`src/rtl/rf_read_stage.sv`:
```
// Two-read/one-write register file with write-through bypass, ID/EX operand
// pipeline register and load-use hazard detection with a saturating stall counter.
module rf_read_stage #(
    parameter int XLEN = 32,
    parameter int NREG = 32,
    localparam int AW  = $clog2(NREG)
) (
    input  logic            clk,
    input  logic            rstn,
    input  logic            RFWr,
    input  logic [AW-1:0]   A3,
    input  logic [XLEN-1:0] WD,
    input  logic [AW-1:0]   A1,
    input  logic [AW-1:0]   A2,
    input  logic            use_rs1,
    input  logic            use_rs2,
    input  logic            ex_memread,
    input  logic [AW-1:0]   ex_rd,
    input  logic            flush,
    output logic [XLEN-1:0] RD1,
    output logic [XLEN-1:0] RD2,
    output logic [XLEN-1:0] RD1_q,
    output logic [XLEN-1:0] RD2_q,
    output logic [AW-1:0]   rs1_q,
    output logic [AW-1:0]   rs2_q,
    output logic            stall,
    output logic [31:0]     stall_cnt
);

    logic [XLEN-1:0] rf_r [NREG];
    logic [XLEN-1:0] rd1_s;
    logic [XLEN-1:0] rd2_s;
    logic            stall_s;
    logic            bubble_s;
    logic            wr_en_s;
    logic [XLEN-1:0] rd1_q_r;
    logic [XLEN-1:0] rd2_q_r;
    logic [AW-1:0]   rs1_q_r;
    logic [AW-1:0]   rs2_q_r;
    logic [31:0]     stall_cnt_r;

    // x0 is never written, so its array entry stays at its reset value of zero
    assign wr_en_s = RFWr && (A3 != {AW{1'b0}});

    // Register array: cleared by reset, written from writeback
    always_ff @(posedge clk or negedge rstn) begin
        if (!rstn) begin
            for (int i = 0; i < NREG; i++) begin
                rf_r[i] <= {XLEN{1'b0}};
            end
        end else if (wr_en_s) begin
            rf_r[A3] <= WD;
        end
    end

    // Read port 1: x0 forced to zero, then same-cycle write-through, then array
    always_comb begin
        rd1_s = {XLEN{1'b0}};
        if (A1 == {AW{1'b0}}) begin
            rd1_s = {XLEN{1'b0}};
        end else if (RFWr && (A3 == A1)) begin
            rd1_s = WD;
        end else begin
            rd1_s = rf_r[A1];
        end
    end

    // Read port 2: same priority as port 1
    always_comb begin
        rd2_s = {XLEN{1'b0}};
        if (A2 == {AW{1'b0}}) begin
            rd2_s = {XLEN{1'b0}};
        end else if (RFWr && (A3 == A2)) begin
            rd2_s = WD;
        end else begin
            rd2_s = rf_r[A2];
        end
    end

    // Load in EX whose destination is a source actually used by ID
    assign stall_s  = ex_memread && (ex_rd != {AW{1'b0}}) &&
                      ((use_rs1 && (ex_rd == A1)) || (use_rs2 && (ex_rd == A2)));
    assign bubble_s = flush || stall_s;

    // ID/EX operand register: bubble (all zero) on flush or stall
    always_ff @(posedge clk or negedge rstn) begin
        if (!rstn) begin
            rd1_q_r <= {XLEN{1'b0}};
            rd2_q_r <= {XLEN{1'b0}};
            rs1_q_r <= {AW{1'b0}};
            rs2_q_r <= {AW{1'b0}};
        end else if (bubble_s) begin
            rd1_q_r <= {XLEN{1'b0}};
            rd2_q_r <= {XLEN{1'b0}};
            rs1_q_r <= {AW{1'b0}};
            rs2_q_r <= {AW{1'b0}};
        end else begin
            rd1_q_r <= rd1_s;
            rd2_q_r <= rd2_s;
            rs1_q_r <= A1;
            rs2_q_r <= A2;
        end
    end

    // Saturating stall-cycle counter; flush alone does not count
    always_ff @(posedge clk or negedge rstn) begin
        if (!rstn) begin
            stall_cnt_r <= 32'd0;
        end else if (stall_s && (stall_cnt_r != 32'hFFFF_FFFF)) begin
            stall_cnt_r <= stall_cnt_r + 32'd1;
        end
    end

    assign RD1       = rd1_s;
    assign RD2       = rd2_s;
    assign stall     = stall_s;
    assign RD1_q     = rd1_q_r;
    assign RD2_q     = rd2_q_r;
    assign rs1_q     = rs1_q_r;
    assign rs2_q     = rs2_q_r;
    assign stall_cnt = stall_cnt_r;

endmodule

```
`config.mk`:
```
export PLATFORM = ihp-sg13g2
export DESIGN_NAME = rf_read_stage
export DESIGN_NICKNAME = d
export VERILOG_FILES = /design/src/rtl/rf_read_stage.sv
export SDC_FILE = /design/constraint.sdc
export NUM_CORES = 2
export LEC_CHECK = 0
export CORE_MARGIN = 20
export CORE_UTILIZATION = 65
export CTS_BUF_LIST = sg13g2_buf_16
export DETAILED_ROUTE_END_ITERATION = 16
export DONT_BUFFER_PORTS = 1
export GPL_TIMING_DRIVEN = 0
export PLACE_DENSITY = 0.92
export SKIP_CTS_REPAIR_TIMING = 1
export SYNTH_ARGS = -nofsm -noshare
export SYNTH_HDL_FRONTEND = slang
export SYNTH_SLANG_ARGS = --single-unit
```
`constraint.sdc`:
```
create_clock -name clk -period 3.1 [get_ports clk]
set_clock_uncertainty 0.2 [all_clocks]
set_input_delay 0.31 -clock clk [delete_from_list [all_inputs] [get_ports clk]]
set_output_delay 0.31 -clock clk [all_outputs]
set_load 0.05 [all_outputs]
```
==> Word-level counts from Yosys, hierarchy flattened <==
Cells that the tools add are included.
{ "classes": {"n_addsub": 1, "n_lt_le_gt_ge": 4, "eq_ne": 5, "mux": 17, "bitwise": 3, "reduce_logical": 15} }
{ "op_table": {"columns": ["cell", "count"], "rows": [
  ["1024-bit bitwise mux", 1],
  ["32-bit 2-to-1 mux", 11],
  ["32-bit binary-select mux with 5-bit select", 2],
  ["32-bit demux with 5-bit select", 1],
  ["32-bit by 1-bit adder with 32-bit output (second input constant)", 1],
  ["32-bit != test (second input constant)", 1],
  ["5-bit == test", 4],
  ["6-bit >= comparator (second input constant)", 3],
  ["5-bit NOT with 6-bit output", 3],
  ["5-bit logical NOT", 2],
  ["5-bit 2-to-1 mux", 2],
  ["5-bit nonzero test", 2],
  ["1-bit logical AND", 9],
  ["6-bit by 1-bit less-than comparator with 1-bit output (second input constant)", 1],
  ["1-bit logical OR", 2]
]} }
{ "word_totals": {"register_bits": 1130, "inputBits": 59, "output_inout_bits": 171, "word_cells": 82} }

==> Logic depth before layout (Yosys ltp) <==
{ "logic_depth": {"depth_word": 7, "ltp_mapped": 11, "mapped_depth_nobuf": 6} }

==> Worst setup path before layout <==
Ideal clock, no wire load.
{ "synth_path": {"kind": "input-to-output", "start": "input A1[2]", "end": "output RD1[16]", "arrival_ps": 1698, "required_ps": 2590, "slack_ps": 892, "path_stages": 8, "path_buffers": 3, "path_cell_list": "buf_4 > buf_8 > buf_2 > mux2_1 > a221oi_1 > a221oi_1 > a221oi_1 > nor3_1"} }
{ "synth_via": {"elab_chain_len": 6, "word_cells_on_any_way": 9, "cone_classes": "eq/ne: 1; mux: 5; bitwise: 1; reduce/logical: 2"} }
{ "synth_rtl": {"columns": ["element", "line_no", "source"], "rows": [
  ["start, declared", "13", "input logic [AW-1:0] A1,"],
  ["5-bit NOT with 6-bit output (not written as such)", "64", "rd1_s = rf_r[A1];"],
  ["32-bit binary-select mux with 5-bit select", "64", null],
  ["32-bit 2-to-1 mux (not written as such) (2 in a row)", "64", null],
  ["32-bit 2-to-1 mux", "61", "end else if (RFWr && (A3 == A1)) begin"],
  ["32-bit 2-to-1 mux *", "59", "if (A1 == {AW{1'b0}}) begin"],
  ["end, declared", "20", "output logic [XLEN-1:0] RD1,"]
]} }
Mark *: on every way between the ends. The rest lies on a longest branch, timed or not. The select of a mux whose other input is x is not followed.

==> Final worst setup path <==
{ "layout_path": {"start": "input A1[1]", "end": "output RD1[27]"} }
Same word-level chain as after synthesis.

==> metrics.txt <==
status complete, but fails checks; failing checks negative hold slack, max-fanout violations, negative setup slack; CP startpoint kind primary input; Relative slew margins 55.9%; Cell Area, Placed between 100000 and 150000 sq um; critical path class in2out; CP required about 2600 ps; Crit path largest cell delay 330 ps; Seq/Total Area, Yosys about half; DR vias/cell approximately 11; initial antenna violation count 1; clock power share a little under a third; ANT nets after route 0; I/O pins 230; register bit total from synthesis approximately 1100; DP HPWL 292 mm; DR pass1 iterations 12; post-route setup slack -263 ps; Tmin final 3360 ps; Final Util between 70% and 80%; first-pass GRT wire length approximately 520 mm; Worst-Margin Slew between 1000 and 1500 ps; CP max stage cell nor2_2; Synth Cell Area ~110000 sq um; die area 199000 sq um; # setup viols final 52; Synth Area per Inst between 20 and 30 sq um; nets slightly above 5000; Metal4 WL approximately 110 mm; Comb pwr share between 10 and 15%; # clock sinks 1098; Switch Pwr roughly 0.010 W; vias in the first global route approximately 46000; Setup crit end kind output port; max-fanout violation count 1; area of the core roughly 160000 sq um; post-route cell area between 100000 and 150000 sq um; crit-path most repeated cell buf_4; switch share 23.0%; share of cells above drive strength 1 around 15%; Initial Util approximately two thirds; Cell Pwr Density between 300 and 400 nW/um^2; hold slack final -114 ps; Skew-Pair Late Insertion Delay 440 ps; clock input transition at the sequential cells of the worst setup and hold paths around 30 ps; Net Count, Synth 4340; period utilization 108%; Rows roughly 110; most frequent cells in the layout mux2_1, dfrbpq_1, buf_1; final wirelength 454 mm; cells along the critical path buf_4, inv_1, buf_4, buf_1, buf_4, buf_2, buf_2, buf_4, a21oi_1, o21ai_1, a21oi_1, nor2_2; class of the worst hold path in2async; Reg power frac a little over half; CTS tree built; Seq. cell area 53800 sq um; setup TNS -6060 ps; worst-case clock buffer depth 4; P_int around 0.035 W; wire length on Metal2 approximately 140 mm; via count 55591; Slew Limit Fails 0; GR Util All Layers 25.2%; Synth-to-Final Area Change 13.8%; largest net degree at the start of global routing between 400 and 500; Multi-input gate area about 48000 sq um; H-tree depth 5; GPL Wtd Cong between 0.6 and 0.7; synth unique cells 34; fillers 5020; CTS Buf Count between 150 and 200; Peak VDD IR roughly 11000 uV; Cells after Synth between 4000 and 5000; DIE WIDTH roughly 450 um; Metal3 routed WL 165 mm; P_leak 3780 nW; yosys warns 1; worst-path fanout max 8; Residual DRC 0; mean routed wirelength per cell approximately 89 um; CTS root buf buf_16; final hold violation count 127; ys flop type dfrbpq_1; Critical Path AT approximately 2900 ps; PortBufs 0; worst slack, placed -1720 ps; grt ovf 0; commonest non-fill, non-tap cell in the layout mux2_1; tap cells 0; MaxCap Viol Count 0; R2R setup slack between 600 and 700 ps; 1st-iter DRT viols between 10000 and 15000; Fmax ~300 MHz; die height ~450 um
[kinds of logic (layout without fill, tap and decap cells)]
kind of cell	Yosys count	in the layout	synth area share [%]
AND/OR/NAND/NOR	645	645	5.26
buffers and inverters	569	1369	5.42
AO/OA/AOI/OAI	308	308	3.12
other	0	3	0
flip-flops	1098	1098	50.1
multiplexers	1610	1610	35.5
XOR/XNOR	51	51	0.689
[final timing paths]
path / start / to / cells after the start
max: A1[1] / RD1[27] / 12
min in group clk: WD[2] / rf_r[386] / 2
min: rstn / rf_r[566] / 0
min reg2reg: rf_r[298] / rf_r[298] / 1
max in group asynchronous: rstn / rf_r[708] / 7
max reg2reg: stall_cnt[16] / stall_cnt[28] / 12
[per-layer routing]
metal | track usage [%] | part of all wire (%)
Metal2 | 47.3 | 31
Metal3 | 37.4 | 36
Metal4 | 13.8 | 25
Metal5 | 4.16 | 7.8
[synth_stat cells, types with 38 or more instances]
master / count / area share [%]
mux2_1: 1164 / 20
dfrbpq_1: 1098 / 50
mux4_1: 446 / 16
buf_2: 200 / 1.7
buf_1: 196 / 1.3
nor2_1: 168 / 1.1
nand2_1: 126 / 0.85
buf_4: 101 / 1.4
a22oi_1: 96 / 0.97
o21ai_1: 90 / 0.76
nor3_1: 80 / 0.68
a221oi_1: 59 / 0.80
nand3_1: 59 / 0.50
nand2b_1: 49 / 0.41
a21oi_1: 45 / 0.38
and2_1: 38 / 0.32
[worst max-delay path: cells and delay by family]
| family | cells | cell delay [ps] |
|---|---|---|
| simple gates | 1 | 330 |
| buf+inv | 8 | 1630 |
| compound gates | 3 | 550 |
[cell type report]
class	instances	share of cell area, %
diodes	3	0.0133
plain buffers	535	4.69
clock buffers	198	7.34
inverters	34	0.163
multi-input cells	2614	39.3
flip-flops and latches	1098	44.0
repair buffers	602	4.54
[power by group through the flow]
stage          clock (W)  combinational, W  sequential (W)
6_report          0.0143           0.00678          0.0246
3_3_place_gp           0           0.00525          0.0243
2_1_floorplan          0           0.00414          0.0237
3_5_place_dp           0           0.00583          0.0242
4_1_cts           0.0137           0.00600          0.0242
5_1_grt           0.0144           0.00672          0.0246
[registers in the layout (all words and copies together), names as in the netlist]
name	cells
RD1_q	32
RD2_q	32
rf_r	992
rs1_q	5
rs2_q	5
stall_cnt	32
[per-stage QoR]
stage | power [W] | hold WS, ps | cells
finish | 0.0456 | -114 | 5084
global route | 0.0457 | -12.8 | 5082
CTS | 0.0440 | -106 | 4882
detailed placement | 0.0301 | 122 | 4684
global placement | 0.0295 | 118 | 4281
floorplan | 0.0278 | 107 | 4281
No activity file was read; power rests on OpenSTA's default activity.
